$ cat config.mk
export PLATFORM = ihp-sg13g2
export DESIGN_NAME = jump_ctrl_stack
export DESIGN_NICKNAME = d
export VERILOG_FILES = /design/src/rtl/jcs_pkg.sv /design/src/rtl/jcs_stack.sv /design/src/rtl/jump_ctrl_stack.sv
export SDC_FILE = /design/constraint.sdc
export NUM_CORES = 1
export LEC_CHECK = 0
export BUFFER_PORTS_ARGS = -buffer_cell sg13g2_buf_2
export CAP_MARGIN = 40
export CORE_MARGIN = 22
export CORE_UTILIZATION = 55
export CTS_CLUSTER_DIAMETER = 40
export CTS_CLUSTER_SIZE = 4
export DETAILED_ROUTE_END_ITERATION = 10
export GPL_TIMING_DRIVEN = 1
export PLACE_DENSITY = 0.82
export SLEW_MARGIN = 5
export SYNTH_ARGS = -nofsm -noshare
export SYNTH_HDL_FRONTEND = slang
export SYNTH_SLANG_ARGS = --single-unit
$ cat constraint.sdc
create_clock -name clk -period 1.4 [get_ports clk]
set_input_delay 0.21 -clock clk [delete_from_list [all_inputs] [get_ports clk]]
set_output_delay 0.21 -clock clk [all_outputs]
set_load 0.005 [all_outputs]
$ cat src/rtl/jcs_pkg.sv
// Shared definitions for the jump/interrupt control unit: opcodes, flag bit
// positions and the return-frame type.
package jcs_pkg;

  localparam logic [4:0] OP_RET  = 5'b10000;
  localparam logic [4:0] OP_CALL = 5'b10001;
  localparam logic [4:0] OP_JMP  = 5'b11000;
  localparam logic [4:0] OP_JC   = 5'b11100;
  localparam logic [4:0] OP_JNC  = 5'b11101;
  localparam logic [4:0] OP_JZ   = 5'b11110;
  localparam logic [4:0] OP_JNZ  = 5'b11111;

  localparam int FLAG_W = 4;
  localparam int FLAG_C = 0;
  localparam int FLAG_Z = 1;

  typedef enum logic {
    FT_CALL = 1'b0,
    FT_IRQ  = 1'b1
  } frame_type_e;

endpackage

$ cat src/rtl/jcs_stack.sv
// DEPTH-entry LIFO for return frames. Push-when-full and pop-when-empty are
// ignored and reported as single-cycle error strobes.
module jcs_stack #(
  parameter int WIDTH = 13,
  parameter int DEPTH = 4,
  localparam int CNT_W = $clog2(DEPTH + 1),
  localparam int AW    = (DEPTH > 1) ? $clog2(DEPTH) : 1
) (
  input  logic             clk,
  input  logic             reset,
  input  logic             push,
  input  logic             pop,
  input  logic [WIDTH-1:0] din,
  output logic [WIDTH-1:0] dout,
  output logic             full,
  output logic             empty,
  output logic [CNT_W-1:0] depth,
  output logic             push_err,
  output logic             pop_err
);

  logic [WIDTH-1:0] mem [DEPTH];
  logic [CNT_W-1:0] cnt;
  logic             do_push;
  logic             do_pop;
  logic [AW-1:0]    wr_idx;
  logic [AW-1:0]    top_idx;

  assign full     = (cnt == CNT_W'(DEPTH));
  assign empty    = (cnt == '0);
  assign depth    = cnt;
  assign do_pop   = pop && !empty;
  assign do_push  = push && !full && !do_pop;
  assign push_err = push && full;
  assign pop_err  = pop && empty;
  assign wr_idx   = AW'(cnt);
  assign top_idx  = AW'(cnt - CNT_W'(1));
  assign dout     = empty ? '0 : mem[top_idx];

  // NOTE: the frame storage is deliberately left out of reset; only the
  // occupancy count decides which entries are meaningful.
  always_ff @(posedge clk) begin
    if (do_push) mem[wr_idx] <= din;
  end

  // NOTE: state registers use non-blocking assignments so every flop samples
  // the pre-edge values regardless of statement order.
  always_ff @(posedge clk or negedge reset) begin
    if (!reset)       cnt <= '0;
    else if (do_pop)  cnt <= cnt - CNT_W'(1);
    else if (do_push) cnt <= cnt + CNT_W'(1);
  end

endmodule

$ cat src/rtl/jump_ctrl_stack.sv
// Jump/call/return decode, conditional-jump evaluation and prioritised
// interrupt entry with a hardware return stack. CALL support: JCS_CALL_EN.
module jump_ctrl_stack
  import jcs_pkg::*;
#(
  parameter int                ADDR_W     = 8,
  parameter int                INS_W      = 20,
  parameter int                DEPTH      = 4,
  parameter int                N_IRQ      = 2,
  parameter logic [ADDR_W-1:0] VEC_BASE   = 8'hF0,
  parameter int                VEC_STRIDE = 4,
  localparam int               CNT_W      = $clog2(DEPTH + 1),
  localparam int               IDX_W      = (N_IRQ > 1) ? $clog2(N_IRQ) : 1
) (
  input  logic              clk,
  input  logic              reset,
  input  logic [INS_W-1:0]  ins,
  input  logic [ADDR_W-1:0] current_address,
  input  logic [3:0]        flag_ex,
  input  logic [N_IRQ-1:0]  interrupt,
  output logic              pc_mux_sel,
  output logic [ADDR_W-1:0] jmp_loc,
  output logic              flag_restore,
  output logic [3:0]        flag_ret,
  output logic [N_IRQ-1:0]  irq_ack,
  output logic [CNT_W-1:0]  stack_depth,
  output logic              stack_err
);

  typedef struct packed {
    logic [ADDR_W-1:0]  addr;
    logic [FLAG_W-1:0]  flags;
    frame_type_e        ftype;
  } frame_t;

  localparam int FRAME_W = $bits(frame_t);

  logic [4:0]        opcode;
  logic [ADDR_W-1:0] target;
  logic              is_ret;
  logic              is_call;
  logic              jcc_taken;
  logic              accept;
  logic              push;
  logic              pop;
  frame_t            push_frame;
  frame_t            top_frame;
  logic [FRAME_W-1:0] top_raw;
  logic              full;
  logic              empty;
  logic              push_err;
  logic              pop_err;
  logic              vec_pending;
  logic [IDX_W-1:0]  vec_idx;
  logic [IDX_W-1:0]  irq_sel;
  logic [ADDR_W-1:0] vec_addr;
  logic              in_isr;
  logic              unused_ins;

  assign opcode     = ins[INS_W-1 -: 5];
  assign target     = ins[ADDR_W-1:0];
  assign is_ret     = (opcode == OP_RET);
  assign unused_ins = ^ins[INS_W-6:ADDR_W];
  assign top_frame  = frame_t'(top_raw);
  assign vec_addr   = ADDR_W'(int'(VEC_BASE) + int'(vec_idx) * VEC_STRIDE);

`ifdef JCS_CALL_EN
  assign is_call = (opcode == OP_CALL);
`else
  assign is_call = 1'b0;
`endif

  always_comb begin
    case (opcode)
      OP_JMP:  jcc_taken = 1'b1;
      OP_JC:   jcc_taken = flag_ex[FLAG_C];
      OP_JNC:  jcc_taken = !flag_ex[FLAG_C];
      OP_JZ:   jcc_taken = flag_ex[FLAG_Z];
      OP_JNZ:  jcc_taken = !flag_ex[FLAG_Z];
      default: jcc_taken = 1'b0;
    endcase
  end

  // Lowest set index wins, so scan from the top down.
  always_comb begin
    irq_sel = '0;
    for (int i = N_IRQ - 1; i >= 0; i--) begin
      if (interrupt[i]) irq_sel = IDX_W'(i);
    end
  end

  // NOTE: every output of this block gets a default first so no path leaves
  // a variable unassigned and no latch is inferred.
  always_comb begin
    pc_mux_sel   = 1'b0;
    jmp_loc      = target;
    flag_restore = 1'b0;
    flag_ret     = '0;
    irq_ack      = '0;
    push         = 1'b0;
    pop          = 1'b0;
    accept       = 1'b0;
    push_frame   = '{addr: current_address + ADDR_W'(1), flags: flag_ex, ftype: FT_CALL};

    if (vec_pending) begin
      // The decode slot holds a flushed instruction during the vector cycle.
      pc_mux_sel       = 1'b1;
      jmp_loc          = vec_addr;
      irq_ack[vec_idx] = 1'b1;
    end else if (is_ret) begin
      pop = 1'b1;
      if (!empty) begin
        pc_mux_sel = 1'b1;
        jmp_loc    = top_frame.addr;
        if (top_frame.ftype == FT_IRQ) begin
          flag_restore = 1'b1;
          flag_ret     = top_frame.flags;
        end
      end
    end else begin
      if (is_call) begin
        push       = 1'b1;
        pc_mux_sel = !full;
      end else begin
        pc_mux_sel = jcc_taken;
      end
      accept = (|interrupt) && !in_isr && !full && !is_call;
      if (accept) begin
        push       = 1'b1;
        push_frame = '{addr:  pc_mux_sel ? jmp_loc : current_address,
                       flags: flag_ex,
                       ftype: FT_IRQ};
      end
    end
  end

  always_ff @(posedge clk or negedge reset) begin
    if (!reset) begin
      vec_pending <= 1'b0;
      vec_idx     <= '0;
      in_isr      <= 1'b0;
      stack_err   <= 1'b0;
    end else begin
      vec_pending <= accept;
      if (accept) begin
        vec_idx <= irq_sel;
        in_isr  <= 1'b1;
      end else if (flag_restore) begin
        in_isr  <= 1'b0;
      end
      if (push_err || pop_err) stack_err <= 1'b1;
    end
  end

  jcs_stack #(
    .WIDTH (FRAME_W),
    .DEPTH (DEPTH)
  ) u_stack (
    .clk      (clk),
    .reset    (reset),
    .push     (push),
    .pop      (pop),
    .din      (push_frame),
    .dout     (top_raw),
    .full     (full),
    .empty    (empty),
    .depth    (stack_depth),
    .push_err (push_err),
    .pop_err  (pop_err)
  );

endmodule

==> results of run 1 <==
state kept, by name, summed over array words and instances, names as in the netlist:
signal         flops
in_isr             1
stack_err          1
vec_pending        1
u_stack.mem       52
vec_idx            1
u_stack.depth      3
final timing paths:
kind	endpoint	depth (start not counted)	startpoint	slack [ps]
min in group asynchronous	vec_pending$_DFF_PN0_	1	reset	130
hold reg to reg	u_stack.mem[0][0]$_DFFE_PP_	1	u_stack.mem[0][0]$_DFFE_PP_	290
max in group asynchronous	u_stack.depth[1]$_DFFE_PN0P_	1	reset	1240
setup reg to reg	u_stack.mem[2][4]$_DFFE_PP_	7	vec_pending$_DFF_PN0_	140
hold / removal	u_stack.mem[0][3]$_DFFE_PP_	2	flag_ex[2]	110
setup / recovery	jmp_loc[2]	7	u_stack.depth[1]$_DFFE_PN0P_	-40
report_power, final:
part	switching (uW)	internal, uW
combinational	626	1190
clock	477	869
sequential	292	3360
cells in the mapped netlist:
library cell / count
buf_4: 4
nor4_2: 1
a21o_1: 2
nand3_1: 6
mux2_1: 56
and2_1: 3
nor3_1: 2
a21oi_1: 1
a22oi_1: 10
inv_1: 17
and3_1: 1
tiehi: 1
xnor2_1: 1
buf_2: 5
nand4_1: 1
nand3b_1: 2
nor2b_1: 7
o21ai_1: 1
a221oi_1: 2
or2_1: 3
nor4_1: 1
mux4_1: 13
nand2_2: 1
nor2_1: 3
nand2b_1: 9
dfrbpq_1: 59
buf_1: 2
nor2_2: 1
buf_8: 1
a21oi_2: 1
or3_1: 2
nand2_1: 6
worst max-delay path: stages, from the launching register on:
cell	delay (ps)
dfrbpq_2	220
nor3_2	110
nand3b_1	90
nor2b_2	160
buf_8	110
a22oi_1	80
nand2b_1	50
buf_2	80
cells in the final DEF, fill, tap and decap left out, drive strengths merged:
master | Yosys | routed
nor4 | 2 | 2
nand3b | 2 | 2
a21oi | 2 | 2
a22oi | 10 | 10
nor2 | 4 | 4
and2 | 3 | 3
mux4 | 13 | 13
a21o | 2 | 2
mux2 | 56 | 56
dfrbpq | 59 | 59
nand2b | 9 | 9
or2 | 3 | 3
o21ai | 1 | 1
nor2b | 7 | 7
a221oi | 2 | 2
xnor2 | 1 | 1
or3 | 2 | 2
nand3 | 6 | 6
tiehi | 1 | 52
nand2 | 7 | 7
buf | 12 | 103
inv | 17 | 22
nand4 | 1 | 1
nor3 | 2 | 2
and3 | 1 | 1
final cells by class:
| cell class | count | area (um^2) | share of cell area, % |
|---|---|---|---|
| Sequential cell | 59 | 2900 | 42.0 |
| Multi-Input combinational cell | 136 | 2210 | 32.0 |
| Timing Repair Buffer | 86 | 905 | 13.1 |
| Clock buffer | 17 | 392 | 5.68 |
| Tie cell | 52 | 377 | 5.47 |
| Inverter | 17 | 92.5 | 1.34 |
| Clock inverter | 5 | 27.2 | 0.395 |
logic make-up after synthesis:
kind of cell              Yosys count  synth area share, %
muxes                              69                 28.4
DFF                                59                 54.3
and+or+nand+nor                    49                 8.77
buffers and inverters              29                 4.40
AOI/OAI and AO/OA                  17                 3.68
xor gates and xnor gates            1                0.273
other                               1                0.136
per-stage QoR:
stage	hold slack, ps	total power (uW)	worst slack, ps	cell area [um^2]	std cells
after floorplan	263	4790	255	5690	276
after global placement	272	5210	-48.2	6270	342
after detailed placement	275	5280	-65.8	6270	342
after CTS	92.7	6740	-27.5	6780	366
after global routing	83.6	7070	-107	6900	372
final	107	6810	-41.7	6900	372
timing repair:
item                                    4_1_cts  5_1_grt
endpoints found under the setup margin       14       58
pin swaps                                     2       10
resized for setup                            18        9
setup buffers                                 2        7
hold buffers                                  0        0
per-layer routing:
metal,wire [um],vias up,share of wire (%)
Metal2,6090,941,57
Metal1,-,1112,-
Metal4,369,0,3.5
Metal3,4230,67,40
Metal5,0,-,0
==> impl_metrics.csv, run 1 <==
group,metric,value,unit
run_status,status,"finished, violations left",
run_status,violations,"max-fanout violations, negative setup slack",
setup_path,critPathArrivalTime,1230,ps
clock_network,clk_path_buf_depth,2,
logic_synthesis,netlist.area_leader.share,54.3,%
sta,slew_viol_final,0,
logic_synthesis,synthCells,225,
floorplan,die_area,20300,um^2
cells_and_area,drive_above_1_share,26.1,%
sta,post-route-min-period,1440,ps
power_and_ir_drop,power_density,988,nW/um^2
power_and_ir_drop,leakagePower,0.204,uW
placement,gp_congestion,0.506,
cells_and_area,utilization,74.5,%
logic_synthesis,synth_area,5320,um^2
run,cap_violations,0,
clock_network,clk_pin_slew,30,ps
sta,fmax,694,MHz
setup_path,start_kind,"register",
logic_synthesis,yosys_warnings,1,
logic_synthesis,syn_area_per_cell,23.6,um^2
floorplan,tap_cells,0,
sta,skew,4.39,ps
floorplan,io_pins,56,
floorplan,initial_core_util,57.5,%
sta,finalSetupViolCount,7,
floorplan,die_w,142,um
setup_path,critPathMaxFanout,5,
drt,wirelength,10.7,mm
sta,fin_ws,-41.7,ps
floorplan,die_h,142,um
cells_and_area,nNetsFinal,405,
global_routing,antenna_found_initial,0,
min_path,hold_path.class,"in2reg",
floorplan,row_count,25,
global_routing,grt_max_degree,17,
clock_network,cts_root_buf,"buf_4",
cells_and_area,diodes,0,
drt,viasPerCell,5.70,
drt,firstDrtPassIters,4,
global_routing,metal2_usage,19.8,%
global_routing,grt_overflow,0,
drt,wl_per_cell,28.8,um
clock_network,cts.sinks,59,
drt,drtIter0Drc,139,
clock_network,htreeDepth,4,
logic_synthesis,synth_seq_cells,59,
global_routing,grt_pass1_wl,15.6,mm
placement,dp_hpwl,7.89,mm
drt,vias,2120,
clock_network,tritoncts,"done",
global_routing,grt_most_used_layer,"Metal2",
sta,slew_headroom,91.9,%
sta,rsz0062_at_grt,"yes",
clock_network,clkLatencyLatePin,330,ps
sta,finalHoldViolations,0,
global_routing,grt_pass1_vias,2243,
cells_and_area,nFillCells,375,
sta,drv_fanout,1,
cells_and_area,area_growth,29.7,%
global_routing,grt_use_metal4,0.141,%
logic_synthesis,synth_largest_area_cell,"dfrbpq_1",
setup_path,endpoint_kind,"output pin",
global_routing,grt_use_total,7.26,%
floorplan,core_area,9250,um^2
logic_synthesis,ys_seq_area_share,54.3,%
sta,min_period_over_period,103,%
global_routing,grtUsagemetal3,10.3,%
sta,setup_tns,-107,ps
logic_synthesis,synth_cell_types,32,
clock_network,cts_buffers,17,
placement,io_buffers,48,
setup_path,required,1190,ps
power_and_ir_drop,max-vdd-ir-drop,0.00633,V
sta,tightest_slew,202,ps
drt,antenna_left,0,
logic_synthesis,synth_area_leaders,"dfrbpq_1 54%, mux2_1 19%, mux4_1 9.3%",
drt,drc_errors,0,
setup_path,crit_type,"reg2out",
Power figures use the tool's default switching activity.
==> run 2: changes to the inputs <==
Settings changed: BUFFER_PORTS_ARGS -buffer_cell sg13g2_buf_2 to -buffer_cell sg13g2_buf_1.
==> impl_metrics.csv, run 2 (synthesis results as in run 1) <==
group,metric,value,unit
run_status,status,"finished, violations left",
run_status,violations,"max-fanout violations, negative setup slack",
cells_and_area,largest_reg_flops,52,
setup_path,cpPeakStageDelay,190,ps
power_and_ir_drop,internal_power,5400,uW
global_routing,antenna_found_initial,0,
sta,rsz0062_at_grt,"yes",
clock_network,hold_buffers,0,
clock_network,cts.sinks,59,
global_routing,grt_max_degree,17,
clock_network,clk_path_buf_depth,2,
clock_network,cts_root_buf,"buf_4",
sta,tightest_slew,216,ps
sta,whs,110,ps
cells_and_area,layout_common_cells,"56 x mux2_1, 56 x buf_1, 55 x dfrbpq_1",
setup_path,start_kind,"register",
cells_and_area,largest_register,"u_stack.mem",
cells_and_area,final_area,6910,um^2
clock_network,tritoncts,"done",
sta,setup_tns,-11.1,ps
clock_network,cts_buffers,17,
power_and_ir_drop,max-vdd-ir-drop,0.00730,V
power_and_ir_drop,leakagePower,0.203,uW
cells_and_area,drive_above_1_share,16.5,%
power_and_ir_drop,swShare,20.5,%
floorplan,initial_core_util,57.5,%
placement,io_buffers,48,
setup_path,endpoint_kind,"output pin",
drt,wirelength,10.4,mm
placement,dp_hpwl,7.73,mm
sta,finalHoldViolations,0,
sta,slew_viol_final,0,
setup_path,rr_worst_depth,7,
power_and_ir_drop,total_power,6800,uW
cells_and_area,diodes,0,
setup_path,crit_chain,"nor3_2 -> nand3b_1 -> nor2b_2 -> buf_8 -> a22oi_1 -> nand2b_1 -> buf_2",
floorplan,die_h,142,um
floorplan,core_area,9250,um^2
sta,finalSetupViolCount,1,
sta,drv_fanout,1,
power_and_ir_drop,p_switching,1390,uW
drt,vias,2184,
sta,fin_ws,-11.1,ps
floorplan,row_count,25,
clock_network,clkLatencyLatePin,330,ps
sta,slew_headroom,91.4,%
setup_path,critPathMaxFanout,5,
clock_network,clk_pin_slew,30,ps
drt,drtIter0Drc,142,
cells_and_area,nNetsFinal,409,
cells_and_area,nFillCells,367,
power_and_ir_drop,power_density,984,nW/um^2
global_routing,grt_use_total,7.30,%
sta,min_period_over_period,101,%
floorplan,die_area,20300,um^2
global_routing,grt_pass1_wl,15.6,mm
sta,fmax,709,MHz
sta,skew,5.04,ps
power_and_ir_drop,combPwrFrac,26.3,%
floorplan,die_w,142,um
global_routing,grt_overflow,0,
placement,placed_area,6230,um^2
floorplan,io_pins,56,
drt,antenna_left,0,
global_routing,grt_pass1_vias,2200,
sta,post-route-min-period,1410,ps
min_path,whs_path_depth,2,
setup_path,crit_type,"reg2out",
min_path,hold_path.class,"in2reg",
clock_network,htreeDepth,4,
drt,firstDrtPassIters,4,
power_and_ir_drop,power.share.sequential,53.7,%
setup_path,critPathArrivalTime,1200,ps
placement,gp_congestion,0.506,
drt,wl_per_cell,27.7,um
drt,drc_errors,0,
setup_path,required,1190,ps
placement,place_ws,11.3,ps
setup_path,crit_slowest_cell,"dfrbpq_2",
floorplan,tap_cells,0,
power_and_ir_drop,clkPwrFrac,20.0,%
cells_and_area,area_growth,29.8,%
drt,viasPerCell,5.81,
run,cap_violations,0,
[run 2: routing by layer]
layer	GRT usage (%)	vias to the layer above	wire length, um
Metal3	10.4	63	4160
Metal5	0	-	0
Metal2	19.8	996	5780
Metal1	-	1125	-
Metal4	0.211	0	477
[run 2: power by group through the flow]
stage / sequential [uW] / clock (uW) / combinational (uW)
after floorplan: 3550 / 0 / 1240
after global placement: 3620 / 0 / 1560
after detailed placement: 3650 / 0 / 1610
after CTS: 3650 / 1370 / 1760
after global routing: 3700 / 1450 / 1910
final: 3650 / 1360 / 1790
[run 2: through the flow]
step	std cells	util, %
2_1_floorplan	276	-
3_3_place_gp	344	67.4
3_5_place_dp	344	67.4
4_1_cts	370	73.5
5_1_grt	376	74.6
6_report	376	74.6
[run 2: area by class of cell]
type                       instances  area [um^2]  share of cell area [%]
clock inverter                     5         27.2                   0.394
timing repair buffer              90          916                    13.3
tie                               52          377                    5.47
inverter                          17         92.5                    1.34
multi-input combinational        136         2200                    31.9
sequential                        59         2900                    42.0
clock buffer                      17          392                    5.68
[run 2: worst paths after layout]
check / to / slack, ps / startpoint
max reg2reg: u_stack.mem[1][5]$_DFFE_PP_ / 170 / vec_pending$_DFF_PN0_
min reg2reg: u_stack.mem[0][0]$_DFFE_PP_ / 280 / u_stack.mem[0][0]$_DFFE_PP_
max in group asynchronous: vec_idx$_DFFE_PN0P_ / 1150 / reset
min in group asynchronous: u_stack.depth[1]$_DFFE_PN0P_ / 220 / reset
min: u_stack.mem[2][4]$_DFFE_PP_ / 110 / flag_ex[3]
max: jmp_loc[2] / -10 / u_stack.depth[1]$_DFFE_PN0P_
[run 2: worst max-delay path, delay by kind of cell (launching register included)]
family          cells  cell delay [ps]
simple gates        4              410
flops               1              190
buf+inv             2              190
compound gates      1               80
[run 2: what timing repair did]
action	4_1_cts	5_1_grt
setup buffers	4	6
gates resized for setup	23	15
setup endpoints to repair	13	14
pin swaps	5	8
==> run 3: changes to the inputs <==
Settings changed: CORE_UTILIZATION 55 to 52, CTS_BUF_LIST set to sg13g2_buf_2, SKIP_CTS_REPAIR_TIMING set to 1.
Clock period 1.4 ns to 1.27 ns, I/O delays scaled along.
==> impl_metrics.csv, run 3 (synthesis results as in run 1) <==
group,metric,value,unit
clock_network,tritoncts,"done",
clock_network,clk_pin_slew,50,ps
drt,antenna_left,0,
clock_network,clkLatencyLatePin,320,ps
run_status,status,"finished, violations left",
power_and_ir_drop,max-vdd-ir-drop,0.00877,V
floorplan,initial_core_util,53.7,%
sta,finalSetupViolCount,14,
setup_path,rr_worst_depth,8,
cells_and_area,nNetsFinal,416,
setup_path,rrSetupSlack,0,ps
setup_path,crit_type,"reg2out",
power_and_ir_drop,leakagePower,0.250,uW
setup_path,cpPeakStageDelay,180,ps
sta,fin_ws,-202,ps
placement,io_buffers,48,
drt,viasPerCell,5.64,
drt,wirelength,10.2,mm
drt,firstDrtPassIters,4,
drt,vias,2160,
sta,whs,93.6,ps
power_and_ir_drop,power_density,994,nW/um^2
setup_path,critPathMaxFanout,8,
run_status,violations,"max-fanout violations, negative setup slack",
min_path,min_to,"u_stack.mem[1][3]$_DFFE_PP_",
clock_network,cts.sinks,59,
sta,skew,9.06,ps
global_routing,antenna_found_initial,0,
floorplan,die_w,145,um
floorplan,core_area,9910,um^2
setup_path,required,1080,ps
clock_network,cts_buffers,17,
clock_network,cts_root_buf,"buf_2",
cells_and_area,largest_register,"u_stack.mem",
min_path,whs_path_depth,2,
min_path,worstHoldStart,"flag_ex[2]",
sta,tightest_slew,229,ps
global_routing,grt_overflow,0,
clock_network,htreeDepth,4,
floorplan,die_h,145,um
setup_path,crit_slowest_cell,"dfrbpq_1",
drt,drc_errors,0,
min_path,hold_path.class,"in2reg",
sta,drv_fanout,1,
sta,fmax,679,MHz
drt,wl_per_cell,26.5,um
clock_network,clk_path_buf_depth,2,
sta,min_period_over_period,116,%
floorplan,row_count,26,
global_routing,grt_use_total,6.55,%
sta,slew_viol_final,0,
sta,finalHoldViolations,0,
sta,rsz0062_at_grt,"yes",
drt,drtIter0Drc,115,
cells_and_area,area_growth,25.3,%
sta,slew_headroom,90.9,%
setup_path,endpoint_kind,"output pin",
placement,gp_congestion,0.528,
setup_path,start_kind,"register",
cells_and_area,final_common_cell,"buf_1",
floorplan,io_pins,56,
floorplan,tap_cells,0,
cells_and_area,largest_reg_flops,52,
cells_and_area,nFillCells,438,
setup_path,crit_chain,"buf_2 -> nand3b_1 -> nor2_2 -> buf_8 -> buf_8 -> a22oi_1 -> buf_2",
placement,dp_hpwl,7.64,mm
global_routing,grt_pass1_wl,15.0,mm
setup_path,rr_endpoint,"u_stack.mem[1][8]$_DFFE_PP_",
global_routing,grt_pass1_vias,2210,
sta,post-route-min-period,1470,ps
floorplan,die_area,21100,um^2
sta,setup_tns,-2170,ps
cells_and_area,drive_above_1_share,16.4,%
global_routing,grt_max_degree,17,
cells_and_area,layout_common_cells,"61 x buf_1, 56 x mux2_1, 56 x dfrbpq_1",
run,cap_violations,0,
setup_path,r2r-start,"vec_pending$_DFF_PN0_",
cells_and_area,diodes,0,
setup_path,critPathArrivalTime,1280,ps
## run 3: changes by cell type in the layout (fill, tap and decap cells not counted)
cell,previous run,this run
buf_2,17,36
buf_4,6,11
dfrbpq_1,55,56
nor2b_1,5,6
dfrbpq_2,4,3
inv_1,22,21
buf_1,56,61
nor2b_2,2,1
inv_2,0,1
buf_8,28,6
## run 3: stage by stage
| stage | worst slack (ps) | cells | cell area (um^2) | power, uW | utilization [%] |
|---|---|---|---|---|---|
| 2_1_floorplan | 145 | 276 | 5690 | 5280 | - |
| 3_3_place_gp | -44.5 | 353 | 6300 | 5720 | 63.6 |
| 3_5_place_dp | -69.6 | 353 | 6300 | 5780 | 63.6 |
| 4_1_cts | -258 | 375 | 6480 | 6470 | 65.4 |
| 5_1_grt | -281 | 383 | 6660 | 6910 | 67.3 |
| 6_report | -202 | 383 | 6660 | 6620 | 67.3 |
## run 3: report_power, final
| part | switching, uW | internal, uW |
|---|---|---|
| registers | 308 | 3690 |
| logic | 673 | 1260 |
| clock network | 421 | 271 |
| total | 1400 | 5220 |
## run 3: cell type report
class	count	area, um^2	area share [%]
sequential	59	2900	43.5
multi-input combinational	136	2200	33.0
timing repair buffer	97	916	13.7
tie	52	377	5.66
clock buffer	17	154	2.31
inverter	17	94.3	1.42
clock inverter	5	27.2	0.408
## run 3: worst max-delay path by stage
stage,startpoint,end,slack [ps],depth (start not counted)
2_1_floorplan,ins[15],u_stack.mem[1][5]$_DFFE_PP_,140,8
3_3_place_gp,ins[16],u_stack.mem[3][11]$_DFFE_PP_,-40,8
3_5_place_dp,ins[15],u_stack.mem[0][4]$_DFFE_PP_,-70,8
4_1_cts,u_stack.depth[1]$_DFFE_PN0P_,jmp_loc[6],-260,6
5_1_grt,vec_pending$_DFF_PN0_,flag_restore,-280,7
6_report,vec_pending$_DFF_PN0_,jmp_loc[6],-200,7
## run 3: critical path: cells and delay by family, from the launching register on
family	cells	cell delay, ps
AND/OR/NAND/NOR	2	340
flip-flops	1	180
buffers and inverters	4	370
AO/OA/AOI/OAI	1	60
## run 3: metal layers
metal	GRT usage (%)	routed length, um
Metal2	16.4	5230
Metal4	0.371	521
Metal3	10.2	4410
Metal5	0	0
